File: src/rtl/branch_condition_controller_if.sv
// ============================================================================
//  Module      : branch_condition_controller_if
//  Description : EX-stage <-> branch controller bundle. Carries the EX-stage
//                instruction (valid/ready handshake, opcode, flag write,
//                ALU flags, branch target) and the controller results
//                (condition, architectural flags, redirect, flush).
//  Ports       : (interface signals, named from the controller's viewpoint)
//                ex_valid_i / ex_ready_o    - instruction handshake
//                ex_opcode_i                - 6-bit opcode
//                ex_flag_write_i            - instruction updates NZCV
//                alu_flags_i                - ALU {N,Z,C,V}
//                ex_target_i                - computed branch target
//                cond_ex_o                  - condition holds (comb.)
//                flags_o                    - registered NZCV
//                branch_taken_o             - one-cycle redirect pulse
//                branch_target_o            - redirect PC
//                flush_o                    - squash fetch/decode
//                taken_cnt_o/not_taken_cnt_o- branch statistics
//                                             (only with BRANCH_STATS_EN)
//  Options     : BRANCH_STATS_EN adds the statistics counters.
//  Revision    : 1.0 - initial release
// ============================================================================
`default_nettype none

interface branch_condition_controller_if #(
    parameter int ADDR_W = 32
);
    logic              ex_valid_i;
    logic              ex_ready_o;
    logic [5:0]        ex_opcode_i;
    logic              ex_flag_write_i;
    logic [3:0]        alu_flags_i;
    logic [ADDR_W-1:0] ex_target_i;
    logic              cond_ex_o;
    logic [3:0]        flags_o;
    logic              branch_taken_o;
    logic [ADDR_W-1:0] branch_target_o;
    logic              flush_o;
`ifdef BRANCH_STATS_EN
    logic [15:0]       taken_cnt_o;
    logic [15:0]       not_taken_cnt_o;
`endif

    // Controller side
    modport slave (
        input  ex_valid_i,
        output ex_ready_o,
        input  ex_opcode_i,
        input  ex_flag_write_i,
        input  alu_flags_i,
        input  ex_target_i,
        output cond_ex_o,
        output flags_o,
        output branch_taken_o,
        output branch_target_o,
`ifdef BRANCH_STATS_EN
        output taken_cnt_o,
        output not_taken_cnt_o,
`endif
        output flush_o
    );

    // EX-stage / pipeline side
    modport master (
        output ex_valid_i,
        input  ex_ready_o,
        output ex_opcode_i,
        output ex_flag_write_i,
        output alu_flags_i,
        output ex_target_i,
        input  cond_ex_o,
        input  flags_o,
        input  branch_taken_o,
        input  branch_target_o,
`ifdef BRANCH_STATS_EN
        input  taken_cnt_o,
        input  not_taken_cnt_o,
`endif
        input  flush_o
    );
endinterface

`default_nettype wire

File: src/rtl/branch_condition_controller.sv
// ============================================================================
//  Module      : branch_condition_controller
//  Description : Execute-stage branch resolution. Holds the architectural
//                NZCV register, evaluates branch opcodes against it, and on
//                a taken branch issues a one-cycle redirect followed by a
//                timed flush of the younger pipeline stages.
//  Ports       : clk  - rising-edge clock
//                rst  - synchronous active-high reset
//                bus  - branch_condition_controller_if.slave (handshake,
//                       opcode, flags, target, redirect and flush signals)
//  Parameters  : ADDR_W       - branch target / PC width
//                FLUSH_CYCLES - flush length after a taken branch (1..7)
//  Options     : BRANCH_STATS_EN - adds saturating taken / not-taken
//                branch counters (taken_cnt_o, not_taken_cnt_o).
//  Revision    : 1.0 - initial release
// ============================================================================
`default_nettype none

module branch_condition_controller #(
    parameter int ADDR_W       = 32,
    parameter int FLUSH_CYCLES = 2
) (
    input  wire                             clk,
    input  wire                             rst,
    branch_condition_controller_if.slave    bus
);

    // ------------------------------------------------------------------
    // Constants
    // ------------------------------------------------------------------
    localparam logic [5:0] OP_BEQ = 6'b001100;
    localparam logic [5:0] OP_BNE = 6'b001101;
    localparam logic [5:0] OP_BGT = 6'b001110;
    localparam logic [5:0] OP_B   = 6'b001111;

    // The flush counter is 3 bits wide, which bounds FLUSH_CYCLES to 1..7.
    localparam logic [2:0] FLUSH_INIT = 3'(FLUSH_CYCLES);

    typedef enum logic [0:0] {
        ST_IDLE  = 1'b0,
        ST_FLUSH = 1'b1
    } state_e;

    // ------------------------------------------------------------------
    // State
    // ------------------------------------------------------------------
    state_e            state_q,         state_d;
    logic [3:0]        flags_q,         flags_d;
    logic [2:0]        flush_cnt_q,     flush_cnt_d;
    logic              branch_taken_q,  branch_taken_d;
    logic [ADDR_W-1:0] branch_target_q, branch_target_d;
    logic              flush_q,         flush_d;
`ifdef BRANCH_STATS_EN
    logic [15:0]       taken_cnt_q,     taken_cnt_d;
    logic [15:0]       not_taken_cnt_q, not_taken_cnt_d;
`endif

    // ------------------------------------------------------------------
    // Combinational decode
    // ------------------------------------------------------------------
    logic w_ready;
    logic w_accept;
    logic w_is_branch;
    logic w_cond;
    logic w_flag_n;
    logic w_flag_z;
    logic w_flag_v;

    assign w_flag_n = flags_q[3];
    assign w_flag_z = flags_q[2];
    assign w_flag_v = flags_q[0];

    // Conditions only ever look at the registered flags; the ALU flags of
    // the same instruction are written afterwards and never forwarded.
    always_comb begin
        w_cond      = 1'b1;
        w_is_branch = 1'b0;
        case (bus.ex_opcode_i)
            OP_BEQ: begin
                w_is_branch = 1'b1;
                w_cond      = w_flag_z;
            end
            OP_BNE: begin
                w_is_branch = 1'b1;
                w_cond      = ~w_flag_z;
            end
            OP_BGT: begin
                w_is_branch = 1'b1;
                w_cond      = ~w_flag_z && (w_flag_n == w_flag_v);
            end
            OP_B: begin
                w_is_branch = 1'b1;
                w_cond      = 1'b1;
            end
            default: begin
                w_is_branch = 1'b0;
                w_cond      = 1'b1;
            end
        endcase
    end

    // Ready is a pure function of state so that instructions presented
    // during a flush are dropped without any side effect.
    assign w_ready  = (state_q == ST_IDLE);
    assign w_accept = bus.ex_valid_i && w_ready;

    // ------------------------------------------------------------------
    // Next-state logic
    // ------------------------------------------------------------------
    always_comb begin
        state_d         = state_q;
        flags_d         = flags_q;
        flush_cnt_d     = flush_cnt_q;
        branch_taken_d  = 1'b0;
        branch_target_d = branch_target_q;
        flush_d         = flush_q;
`ifdef BRANCH_STATS_EN
        taken_cnt_d     = taken_cnt_q;
        not_taken_cnt_d = not_taken_cnt_q;
`endif

        // A branch that also writes flags still commits its new flags;
        // the condition above already used the old ones.
        if (w_accept && bus.ex_flag_write_i) begin
            flags_d = bus.alu_flags_i;
        end

        case (state_q)
            ST_IDLE: begin
                flush_d = 1'b0;
                if (w_accept && w_is_branch && w_cond) begin
                    branch_taken_d  = 1'b1;
                    branch_target_d = bus.ex_target_i;
                    flush_d         = 1'b1;
                    flush_cnt_d     = FLUSH_INIT;
                    state_d         = ST_FLUSH;
                end
            end
            ST_FLUSH: begin
                flush_cnt_d = flush_cnt_q - 3'd1;
                // Leaving on the 1->0 step keeps flush_o high for exactly
                // FLUSH_CYCLES cycles; "<= 1" also recovers from a zero count.
                if (flush_cnt_q <= 3'd1) begin
                    flush_cnt_d = 3'd0;
                    flush_d     = 1'b0;
                    state_d     = ST_IDLE;
                end
            end
            default: begin
                state_d     = ST_IDLE;
                flush_d     = 1'b0;
                flush_cnt_d = 3'd0;
            end
        endcase

`ifdef BRANCH_STATS_EN
        // Saturating statistics; accepted branches only occur in IDLE.
        if (w_accept && w_is_branch) begin
            if (w_cond) begin
                if (taken_cnt_q != 16'hFFFF) begin
                    taken_cnt_d = taken_cnt_q + 16'd1;
                end
            end else begin
                if (not_taken_cnt_q != 16'hFFFF) begin
                    not_taken_cnt_d = not_taken_cnt_q + 16'd1;
                end
            end
        end
`endif
    end

    // ------------------------------------------------------------------
    // Registers
    // ------------------------------------------------------------------
    always_ff @(posedge clk) begin
        if (rst) begin
            state_q         <= ST_IDLE;
            flags_q         <= 4'b0000;
            flush_cnt_q     <= 3'd0;
            branch_taken_q  <= 1'b0;
            branch_target_q <= '0;
            flush_q         <= 1'b0;
`ifdef BRANCH_STATS_EN
            taken_cnt_q     <= 16'd0;
            not_taken_cnt_q <= 16'd0;
`endif
        end else begin
            state_q         <= state_d;
            flags_q         <= flags_d;
            flush_cnt_q     <= flush_cnt_d;
            branch_taken_q  <= branch_taken_d;
            branch_target_q <= branch_target_d;
            flush_q         <= flush_d;
`ifdef BRANCH_STATS_EN
            taken_cnt_q     <= taken_cnt_d;
            not_taken_cnt_q <= not_taken_cnt_d;
`endif
        end
    end

    // ------------------------------------------------------------------
    // Outputs
    // ------------------------------------------------------------------
    assign bus.ex_ready_o      = w_ready;
    assign bus.cond_ex_o       = w_cond;
    assign bus.flags_o         = flags_q;
    assign bus.branch_taken_o  = branch_taken_q;
    assign bus.branch_target_o = branch_target_q;
    assign bus.flush_o         = flush_q;
`ifdef BRANCH_STATS_EN
    assign bus.taken_cnt_o     = taken_cnt_q;
    assign bus.not_taken_cnt_o = not_taken_cnt_q;
`endif

endmodule

`default_nettype wire

File: src/flat_wrapper.sv
// flat-port wrapper written by rule: the top's interface ports become plain ports
module branch_condition_controller_flat 
#(
    parameter int ADDR_W       = 32,
    parameter int FLUSH_CYCLES = 2
)
  (clk, rst, bus_ex_valid_i, bus_ex_ready_o, bus_ex_opcode_i, bus_ex_flag_write_i, bus_alu_flags_i, bus_ex_target_i, bus_cond_ex_o, bus_flags_o, bus_branch_taken_o, bus_branch_target_o, bus_flush_o);
  branch_condition_controller_if #(.ADDR_W(ADDR_W)) bus_i ();
  input  wire clk;
  input  wire rst;
  input wire logic [$bits(bus_i.ex_valid_i)-1:0] bus_ex_valid_i;
  output wire logic [$bits(bus_i.ex_ready_o)-1:0] bus_ex_ready_o;
  input wire logic [$bits(bus_i.ex_opcode_i)-1:0] bus_ex_opcode_i;
  input wire logic [$bits(bus_i.ex_flag_write_i)-1:0] bus_ex_flag_write_i;
  input wire logic [$bits(bus_i.alu_flags_i)-1:0] bus_alu_flags_i;
  input wire logic [$bits(bus_i.ex_target_i)-1:0] bus_ex_target_i;
  output wire logic [$bits(bus_i.cond_ex_o)-1:0] bus_cond_ex_o;
  output wire logic [$bits(bus_i.flags_o)-1:0] bus_flags_o;
  output wire logic [$bits(bus_i.branch_taken_o)-1:0] bus_branch_taken_o;
  output wire logic [$bits(bus_i.branch_target_o)-1:0] bus_branch_target_o;
  output wire logic [$bits(bus_i.flush_o)-1:0] bus_flush_o;
  assign bus_i.ex_valid_i = bus_ex_valid_i;
  assign bus_ex_ready_o = bus_i.ex_ready_o;
  assign bus_i.ex_opcode_i = bus_ex_opcode_i;
  assign bus_i.ex_flag_write_i = bus_ex_flag_write_i;
  assign bus_i.alu_flags_i = bus_alu_flags_i;
  assign bus_i.ex_target_i = bus_ex_target_i;
  assign bus_cond_ex_o = bus_i.cond_ex_o;
  assign bus_flags_o = bus_i.flags_o;
  assign bus_branch_taken_o = bus_i.branch_taken_o;
  assign bus_branch_target_o = bus_i.branch_target_o;
  assign bus_flush_o = bus_i.flush_o;
  branch_condition_controller #(.ADDR_W(ADDR_W), .FLUSH_CYCLES(FLUSH_CYCLES)) u_core (.clk(clk), .rst(rst), .bus(bus_i));
endmodule
File: config.mk
export PLATFORM = asap7
export DESIGN_NAME = branch_condition_controller_flat
export DESIGN_NICKNAME = d
export VERILOG_FILES = /design/src/rtl/branch_condition_controller_if.sv /design/src/rtl/branch_condition_controller.sv /design/src/flat_wrapper.sv
export SDC_FILE = /design/constraint.sdc
export NUM_CORES = 1
export LEC_CHECK = 0
export BUFFER_PORTS_ARGS = -buffer_cell BUFx2_ASAP7_75t_R
export CAP_MARGIN = 20
export CORE_MARGIN = 2
export CORE_UTILIZATION = 49
export CORNER = TC
export DETAILED_ROUTE_END_ITERATION = 8
export GPL_ROUTABILITY_DRIVEN = 0
export HOLD_SLACK_MARGIN = 15.0
export MAX_ROUTING_LAYER = M5
export PLACE_DENSITY = 0.81
export SLEW_MARGIN = 0
export SYNTH_ARGS = -nofsm -noshare
export SYNTH_HDL_FRONTEND = slang
export SYNTH_SLANG_ARGS = --single-unit
File: constraint.sdc
# times in ps, capacitances in fF
create_clock -name clk -period 285 [get_ports clk]
set_input_delay 28.5 -clock clk [delete_from_list [all_inputs] [get_ports clk]]
set_output_delay 28.5 -clock clk [all_outputs]
set_load 3 [all_outputs]
# Yosys cells after proc, flatten, opt, wreduce, memory -nomap -nowiden
# Index checks and enable logic that the tools add are counted.
# word_totals
ff_bits	42
output_inout_bits	40
word_cells	35
# op_classes
addsub	1
n_lt_le_gt_ge	1
eq_ne	7
mux	10
bitwise	2
n_reduce_logical	8
# ops
cell	count
== test 6 x 4 -> 1 bit (second input constant)	4
two-way mux 3 bit	2
case mux 3 bit (2 select lines)	1
logical AND 1 bit	5
two-way mux 1 bit	4
!= test 2 bit (second input constant)	2
case mux 1 bit (2 select lines)	2
OR reduction 4 bit	1
<= comparator 3 x 1 -> 1 bit (second input constant)	1
case mux 1 bit (3 select lines)	1
subtractor 3 x 1 -> 3 bit (second input constant)	1
inverter 1 bit	2
AND reduction 2 bit	1
OR reduction 2 bit	1
== test 1 bit	1

# Longest topological paths before layout
# Gate-level depths: netlist of the first run.
# logic_depth
word_depth	7
ltp_mapped	7

# Least setup slack after synthesis of the first run
# Ideal clock, no wire load.
# synth_timing
kind	flip-flop to output port
from	register u_core.flags_q[2] (netlist: u_core.bus.flags_o[2])
to	output bus_cond_ex_o
arrival_time_ps	234.4
t_required_ps	256.5
setup_slack_ps	22.1
stages_incl_launch_ff	7
n_path_buf	2
cell_sequence	DFFHQNx1 OR3x1 OA211x2 BUFx6f BUFx2 AND4x1 INVx1
# synth_between
elab_chain_len	3
# synth_lines
element	line	source
start: declaration	branch_condition_controller.sv:48	logic [3:0] flags_q, flags_d;
start signal: assignment	branch_condition_controller.sv:189	flags_q <= flags_d;
inverter 1 bit	branch_condition_controller.sv:85, branch_condition_controller.sv:89	
logical AND 1 bit	branch_condition_controller.sv:89	w_cond = ~w_flag_z && (w_flag_n == w_flag_v);
case mux 1 bit (3 select lines) (*)	branch_condition_controller.sv:78	case (bus.ex_opcode_i)
end: declaration	flat_wrapper.sv:17	output wire logic [$bits(bus_i.cond_ex_o)-1:0] bus_cond_ex_o;
# Every way passes the cells marked *; elsewhere a longest branch is shown, timed or not.

# Final worst setup path of the first run
# layout_timing
from	register u_core.flags_q[2] (netlist: u_core.bus.flags_o[2])
to	register u_core.branch_target_q[18] (netlist: u_core.bus.branch_target_o[18])
# layout_between
elab_chain_len	5
# layout_lines
element	line	source
inverter 1 bit	branch_condition_controller.sv:85, branch_condition_controller.sv:89	
logical AND 1 bit	branch_condition_controller.sv:89	
case mux 1 bit (3 select lines) (*)	branch_condition_controller.sv:78	
logical AND 1 bit (*)	branch_condition_controller.sv:131	if (w_accept && w_is_branch && w_cond) begin
AND reduction 2 bit (no line) (*)	--	
end signal: assignment	branch_condition_controller.sv:192	branch_target_q <= branch_target_d;
end: declaration	branch_condition_controller.sv:51	logic [ADDR_W-1:0] branch_target_q, branch_target_d;
# Marked as above.
# A chain may end at the register's enable or synchronous reset.

==> results.toml, run 1 <==
[synth]
synth_comb_area_leader = "compound AO/OA/AOI/OAI gates"
synth_area_leaders = "DFFHQNx1 (46%), OA211x2 (16%), OAI21x1 (15%)"
synthDominantCellAreaShare_pct = 46.1
netlist-cell-type-count = 19
synth_commonest_cells = "INVx1 (45), DFFHQNx1 (42), OA211x2 (37)"
synth.most_common_cell = "INVx1"
syn_nets = 247
synth.largest_area_cell = "DFFHQNx1"
syn_inst = 201
synth-main-ff-cell = "DFFHQNx1"
ys_async_sr_fraction_pct = 0
synth_compound_area_share_pct = 33.7
syn_area_per_cell_sq_um = 0.132
synth_xor_area_share_pct = 0.604
synth_area_sq_um = 26.6
synth_fa_ha_area_share_pct = 0
ys_ff_latch = 42
yosys_warnings = 1
yosys.area_share.simple_pct = 6.10
ys_seq_area_share_pct = 46.1

[worst_setup_path]
worstSetupPathType = "reg -> reg"
reg2reg_depth = 6
cpPeakStageDelay_ps = 72
path_cells = "OR3x1, OA211x2, BUFx3, BUFx3, OAI21x1, OA211x2"
reg2reg_slack_ps = 7
cp_slowest_cell = "DFFHQNx1"
critPathRequiredTime_ps = 327
timing.rr.start = "u_core.bus.flags_o[2]"
crit_arrival_ps = 320
end_kind = "flop"
critPathLaunchType = "flop"
critPathMaxFanout = 19
timing.rr.end = "u_core.bus.branch_target_o[18]"

[sta]
tightest_slew_ps = 83.5
rsz0062_at_grt = "yes"
setup_ws_ps = 7.49
clock_skew_ps = 5.42
hold_viol = 0
fmax_ghz = 3.60
holdWs_ps = 17.9
setup_tns_ps = 0
period_minus_slack_ps = 278
finalSetupViolCount = 0
slew_headroom_pct = 73.9
final_max_slew_viol_count = 0
period_share_pct = 97.4

[route]
drt_iter0_drc = 95
firstDrtPassIters = 4
wl_m2_um = 251
m4_length_um = 84
top_layer_used = "M5"
totalWireLength_um = 737
drc_errors = 0
num_vias = 2419
ant_nets = 0
viasPerCell = 5.90
routedWlPerCell_um = 1.80
wl_m3_um = 337

[grt]
grt_max_degree = 22
grt_pass1_wl_um = 1080
grt_pass1_vias = 2248
grt_overflow = 0
grt_usage_pct = 8.68

[run]
cap_violations = 0

[die]
die_h_um = 11.4
io-pin-count = 86
die-area_sq_um = 129
core_sq_um = 51.2
die_w_um = 11.4
rows = 26
initial_core_util_pct = 51.9

[finish]
utilization_pct = 78.1
final_nets = 403
antennaDiodeCount = 0
area_growth_pct = 50.5
drive_gt1_share_pct = 60.6

[hold_path]
min_path_cells = 3
hp-class = "in -> reg"
min_to = "u_core.bus.branch_target_o[22]"
hold_start = "bus_ex_target_i[22]"

[clocking]
clock_latency_ps = 55
cts_root_buf = "BUFx2"
path_clk_slew_ps = 38
cts_inserted_buffers = 5
clock_path_buffers = 2
ctsHtreeMaxLevel = 2
cts_tree = "built"
cts_sinks = 42

[placed_design]
dp_slack_ps = 23.8
hpwl_um = 514
port_buffers = 85

[power_and_ir_drop]
power_per_cell_area_nw_per_um2 = 9450
pwr-share-seq_pct = 48.0
ir_worst_vdd_mv = 3.93
power.leakage_nw = 40.2
swShare_pct = 24.1
p_switching_w = 0.0000912
combPwrFrac_pct = 17.2
clkPwrFrac_pct = 34.9
internal_power_w = 0.000286

[outcome]
status = "completed"
-- layout make-up --
cell class / count / area [sq um]
clock buffers: 8 / 1.12
fillers: 247 / 11.2
inverters: 45 / 1.97
multi-input cells: 96 / 10.7
flip-flops and latches: 42 / 12.2
well taps: 52 / 1.52
repair buffers: 167 / 12.4
-- layer usage --
metal	vias up	track usage, %
M5	0	3.10
M6	0	-
M4	51	3.46
M7	-	-
M2	1233	13.1
M1	976	-
M3	159	13.0
-- flip-flops by register name (all words and copies together), names as in the netlist --
name	count
u_core.bus.branch_target_o	32
u_core.flush_cnt_q	3
u_core.bus.flags_o	4
u_core.bus.flush_o	1
u_core.state_q	1
u_core.bus.branch_taken_o	1
-- repair_timing --
item	CTS	global route
hold endpoints to repair	40	19
setup buffers	3	1
endpoints found under the setup margin	1	1
hold buffers	50	19
resized for setup	0	1
pin swaps	0	3
-- how the worst max path moves through the flow --
stage | from | endpoint | slack, ps | cells after the start
3_5_place_dp | u_core.bus.flags_o[2] | u_core.bus.branch_target_o[25] | 24 | 5
6_report | u_core.bus.flags_o[2] | u_core.bus.branch_target_o[18] | 7 | 6
2_1_floorplan | u_core.bus.flags_o[2] | bus_cond_ex_o | 22 | 6
4_1_cts | u_core.bus.flags_o[2] | bus_cond_ex_o | 2 | 5
3_3_place_gp | u_core.bus.flags_o[2] | u_core.bus.branch_target_o[27] | 28 | 5
5_1_grt | u_core.bus.flags_o[2] | bus_cond_ex_o | -2 | 5
-- power by group through the flow --
stage	clock network, W	logic (W)	registers, W
floorplan	0	0.0000303	0.000189
CTS	0.000133	0.0000593	0.000181
global placement	0	0.0000457	0.000190
finish	0.000132	0.0000648	0.000181
detailed placement	0	0.0000461	0.000190
global route	0.000138	0.0000678	0.000181
-- critical path: cells and delay by family (launching register included) --
kind | cells | cell delay [ps]
compound gates | 3 | 92
buf+inv | 2 | 62
flops | 1 | 72
simple gates | 1 | 34
-- through the flow --
step                      area (sq um)  cells  total power [W]
after detailed placement          33.4    329         0.000236
final                             39.9    410         0.000378
after global placement            33.4    329         0.000235
after global routing              39.9    410         0.000387
after CTS                         38.5    390         0.000373
after floorplan                   26.6    201         0.000220
-- cell families (layout without fill, tap and decap cells) --
kind of cell,Yosys count,count (layout)
xor gates and xnor gates,1,1
and+or+nand+nor,18,18
buffers and inverters,63,220
DFF,42,42
AOI/OAI and AO/OA,77,77
-- cell usage in the layout (no fill, tap or decap), drive strengths merged --
cell / n
OA211: 37
OA21: 1
NAND2: 7
AND3: 1
AO21: 1
OAI21: 34
AO32: 1
NOR2: 2
OR2: 3
DFFHQN: 42
OR4: 1
INV: 45
OR3: 2
AND4: 2
BUF: 175
XOR2: 1
AOI21: 3
No activity file was read; power rests on OpenSTA's default activity.
==> inputs of run 2 (changes only) <==
--- a/config.mk
+++ b/config.mk
@@ -7,6 +7,7 @@
 export LEC_CHECK = 0
 export BUFFER_PORTS_ARGS = -buffer_cell BUFx2_ASAP7_75t_R
 export CAP_MARGIN = 20
+export CORE_ASPECT_RATIO = 0.7
 export CORE_MARGIN = 2
 export CORE_UTILIZATION = 49
 export CORNER = TC
@@ -19,3 +20,4 @@
 export SYNTH_ARGS = -nofsm -noshare
 export SYNTH_HDL_FRONTEND = slang
 export SYNTH_SLANG_ARGS = --single-unit
+export TNS_END_PERCENT = 50
==> results.toml, run 2 (synthesis gave the netlist of run 1 again) <==
[route]
viasPerCell = 6.18
routedWlPerCell_um = 1.86
drt_iter0_drc = 88
num_vias = 2285
ant_nets = 0
firstDrtPassIters = 4
drc_errors = 0
totalWireLength_um = 687

[die]
rows = 22
core_sq_um = 51.6
die_h_um = 10.2
die-area_sq_um = 130
initial_core_util_pct = 51.4
die_w_um = 12.8
io-pin-count = 86

[placed_design]
port_buffers = 85
hpwl_um = 504
dp_slack_ps = 20.0
post_dp_cell_area_sq_um = 33.2

[sta]
hold_viol = 0
tightest_slew_ps = 121
final_max_slew_viol_count = 0
fmax_ghz = 3.47
period_share_pct = 101
slew_headroom_pct = 62.2
rsz0062_at_grt = "yes"
setup_ws_ps = -3.56
finalSetupViolCount = 1
clock_skew_ps = 4.29
period_minus_slack_ps = 289

[finish]
layout_commonest_cell = "BUFx2"
largest_reg_flops = 32
antennaDiodeCount = 0
regArea_sq_um = 12.2
multi_input_comb_area_sq_um = 10.8
final_area_sq_um = 37.4
layout_common_cells = "BUFx2 (129), INVx1 (45), DFFHQNx1 (42), OA211x2 (37), OAI21x1 (34)"
final_nets = 372
fillCellCount = 279
drive_gt1_share_pct = 56.7
area_growth_pct = 40.7

[clocking]
clock_latency_ps = 52
path_clk_slew_ps = 36
clock_path_buffers = 2
ctsHtreeMaxLevel = 2
cts_inserted_buffers = 5
cts_root_buf = "BUFx2"
cts_tree = "built"
cts_sinks = 42

[grt]
grt_pass1_vias = 2228
grt_pass1_wl_um = 1070
grt_usage_pct = 8.25
grt_max_degree = 33
grt_overflow = 0

[worst_setup_path]
worstSetupPathType = "reg -> out"
reg2reg_slack_ps = 13
crit_arrival_ps = 260
critPathLaunchType = "flop"
critPathRequiredTime_ps = 257
critPathMaxFanout = 4
end_kind = "output pin"

[power_and_ir_drop]
power.leakage_nw = 38.6
ir_worst_vdd_mv = 4.05
power.total_w = 0.000318
power_per_cell_area_nw_per_um2 = 8510

[hold_path]
hp-class = "in -> reg"

[run]
cap_violations = 0

[outcome]
violations = "negative setup slack"
status = "finished with violations"
[run 2: cell types whose count changed in the layout (fill, tap and decap cells not counted)]
cell / before / now
BUFx10: 1 / 0
BUFx12f: 0 / 2
BUFx2: 158 / 129
BUFx24: 1 / 0
BUFx3: 14 / 10
BUFx6f: 0 / 1
OR2x2: 3 / 2
OR2x6: 0 / 1
[run 2: routing by layer]
| layer | track usage, % | up-vias | routed length, um |
|---|---|---|---|
| M1 | - | 913 | - |
| M2 | 12.8 | 1145 | 244 |
| M3 | 10.7 | 177 | 273 |
| M4 | 4.16 | 50 | 100 |
| M5 | 3.76 | 0 | 69 |
| M6 | - | 0 | 0 |
| M7 | - | - | 0 |
[run 2: path summary, 6_finish.rpt]
path / cells after the start / to / start
setup / recovery: 6 / bus_cond_ex_o / u_core.bus.flags_o[2]
hold / removal: 3 / u_core.bus.branch_target_o[25] / bus_ex_target_i[25]
setup reg to reg: 6 / u_core.bus.branch_target_o[7] / u_core.bus.flags_o[2]
hold reg to reg: 1 / u_core.flush_cnt_q[0] / u_core.flush_cnt_q[0]
[run 2: report_power, final]
part / total [W] / switching [W] / internal [W]
registers: 0.000181 / 0.00000301 / 0.000178
clock network: 0.0000772 / 0.0000524 / 0.0000249
logic: 0.0000593 / 0.0000284 / 0.0000309
total: 0.000318 / 0.0000838 / 0.000234
[run 2: timing repair]
item / 4_1_cts / 5_1_grt
setup buffers: 5 / 0
resized for setup: 3 / 6
hold buffers: 38 / 0
pin swaps: 3 / 2
endpoints found under the setup margin: 1 / 29
endpoints found under the hold margin: 40 / 0
[run 2: layout make-up]
cell class | instances | area share [%]
flip-flops and latches | 42 | 32.8
repair buffers | 136 | 28.2
clock buffers | 7 | 1.37
well taps | 44 | 3.43
multi-input cells | 96 | 28.9
inverters | 45 | 5.27
[run 2: per-stage QoR]
| step | hold WS, ps | std cells | setup TNS, ps | utilization, % |
|---|---|---|---|---|
| final | 18.6 | 370 | -3.56 | 72.4 |
| after global routing | 15.2 | 370 | -14.1 | 72.4 |
| after CTS | 17.6 | 370 | -6.15 | 71.7 |
| after detailed placement | 51.2 | 320 | 0 | 64.3 |
| after global placement | 50.9 | 320 | 0 | 64.3 |
| after floorplan | 47.9 | 201 | 0 | - |
[run 2: critical path: stages (launching register included)]
cell	delay, ps
DFFHQNx1	71
OR3x1	34
OA211x2	39
BUFx6f	19
AND4x1	14
INVx1	9
BUFx3	20
==> inputs of run 3 (changes only) <==
--- a/config.mk
+++ b/config.mk
@@ -16,6 +16,7 @@
 export HOLD_SLACK_MARGIN = 15.0
 export MAX_ROUTING_LAYER = M5
 export PLACE_DENSITY = 0.81
+export SKIP_LAST_GASP = 1
 export SLEW_MARGIN = 0
 export SYNTH_ARGS = -nofsm -noshare
 export SYNTH_HDL_FRONTEND = slang
==> results.toml, run 3 (synthesis gave the netlist of run 1 again) <==
[power_and_ir_drop]
ir_worst_vdd_mv = 4.04
power.leakage_nw = 38.4
power_per_cell_area_nw_per_um2 = 8510

[die]
initial_core_util_pct = 51.4
die_w_um = 12.8
rows = 22
core_sq_um = 51.6
die_h_um = 10.2
die-area_sq_um = 130
io-pin-count = 86

[grt]
grt_overflow = 0
grt_pass1_wl_um = 1070
grt_max_degree = 33
grt_pass1_vias = 2228
grt_usage_pct = 8.25

[outcome]
status = "finished with violations"
violations = "negative setup slack"

[sta]
finalSetupViolCount = 1
fmax_ghz = 3.47
clock_skew_ps = 4.28
final_max_slew_viol_count = 0
period_share_pct = 101
tightest_slew_ps = 121
setup_ws_ps = -3.60
hold_viol = 0
holdWs_ps = 18.3
rsz0062_at_grt = "yes"
slew_headroom_pct = 62.3
period_minus_slack_ps = 289

[finish]
final_area_sq_um = 37.3
drive_gt1_share_pct = 56.7
area_growth_pct = 40.5
final_nets = 372
layout_commonest_cell = "BUFx2"
layout_common_cells = "BUFx2 (129), INVx1 (45), DFFHQNx1 (42), OA211x2 (37), OAI21x1 (34)"
largest_reg_flops = 32
utilization_pct = 72.2
antennaDiodeCount = 0

[route]
wl_m2_um = 241
drt_iter0_drc = 86
viasPerCell = 6.09
wl_m3_um = 270
top_layer_used = "M5"
firstDrtPassIters = 3
routedWlPerCell_um = 1.84
num_vias = 2252
ant_nets = 0
drc_errors = 0
totalWireLength_um = 681
m4_length_um = 100

[hold_path]
hp-class = "in -> reg"

[worst_setup_path]
critPathRequiredTime_ps = 257
end_kind = "output pin"
crit_arrival_ps = 260
critPathLaunchType = "flop"
critPathMaxFanout = 4
worstSetupPathType = "reg -> out"

[clocking]
ctsHtreeMaxLevel = 2
clock_path_buffers = 2
clock_latency_ps = 52
cts_root_buf = "BUFx2"
cts_inserted_buffers = 5
path_clk_slew_ps = 37
cts_tree = "built"
cts_sinks = 42

[run]
cap_violations = 0

[placed_design]
post_dp_cell_area_sq_um = 33.2
port_buffers = 85
hpwl_um = 504
-- run 3: where the power goes --
| part | switching, W | internal [W] | total [W] |
|---|---|---|---|
| Sequential | 0.00000302 | 0.000178 | 0.000181 |
| Combinational | 0.0000282 | 0.0000309 | 0.0000591 |
| Clock | 0.0000524 | 0.0000249 | 0.0000773 |
-- run 3: layout make-up --
type / instances / area, sq um
clock buffers: 7 / 0.510
repair buffers: 136 / 10.6
fillers: 279 / 14.3
well taps: 44 / 1.28
inverters: 45 / 1.97
multi-input cells: 96 / 10.7
flip-flops and latches: 42 / 12.2
-- run 3: worst paths after layout --
| check | from | end | slack, ps | depth (start not counted) |
|---|---|---|---|---|
| worst min register to register | u_core.flush_cnt_q[0] | u_core.flush_cnt_q[0] | 61 | 1 |
| worst max-delay path | u_core.bus.flags_o[2] | bus_cond_ex_o | -4 | 6 |
| worst max register to register | u_core.bus.flags_o[2] | u_core.bus.branch_target_o[1] | 6 | 6 |
| worst min-delay path | bus_ex_target_i[25] | u_core.bus.branch_target_o[25] | 18 | 3 |
-- run 3: per-stage QoR --
| step | cells | setup TNS [ps] | power [W] | setup WS, ps |
|---|---|---|---|---|
| final | 370 | -3.60 | 0.000318 | -3.60 |
| after global routing | 370 | -15.1 | 0.000325 | -14.1 |
| after CTS | 370 | -6.15 | 0.000317 | -6.15 |
| after detailed placement | 320 | 0 | 0.000236 | 20.0 |
| after global placement | 320 | 0 | 0.000235 | 24.6 |
| after floorplan | 201 | 0 | 0.000220 | 22.1 |
-- run 3: critical path: stages (launching register included) --
cell	delay (ps)
DFFHQNx1	71
OR3x1	35
OA211x2	39
BUFx6f	19
AND4x1	14
INVx1	9
BUFx3	20
-- run 3: what timing repair did --
action | 4_1_cts | 5_1_grt
pin swaps | 3 | 2
endpoints found under the setup margin | 1 | 29
setup buffers | 5 | 0
gates resized for setup | 3 | 5
hold buffers | 38 | 0
hold endpoints to repair | 40 | 0
-- run 3: layer usage --
metal	vias to the layer above	track usage (%)
M1	913	-
M2	1121	12.8
M3	168	10.7
M4	50	4.16
M5	0	3.76
M6	0	-
M7	-	-
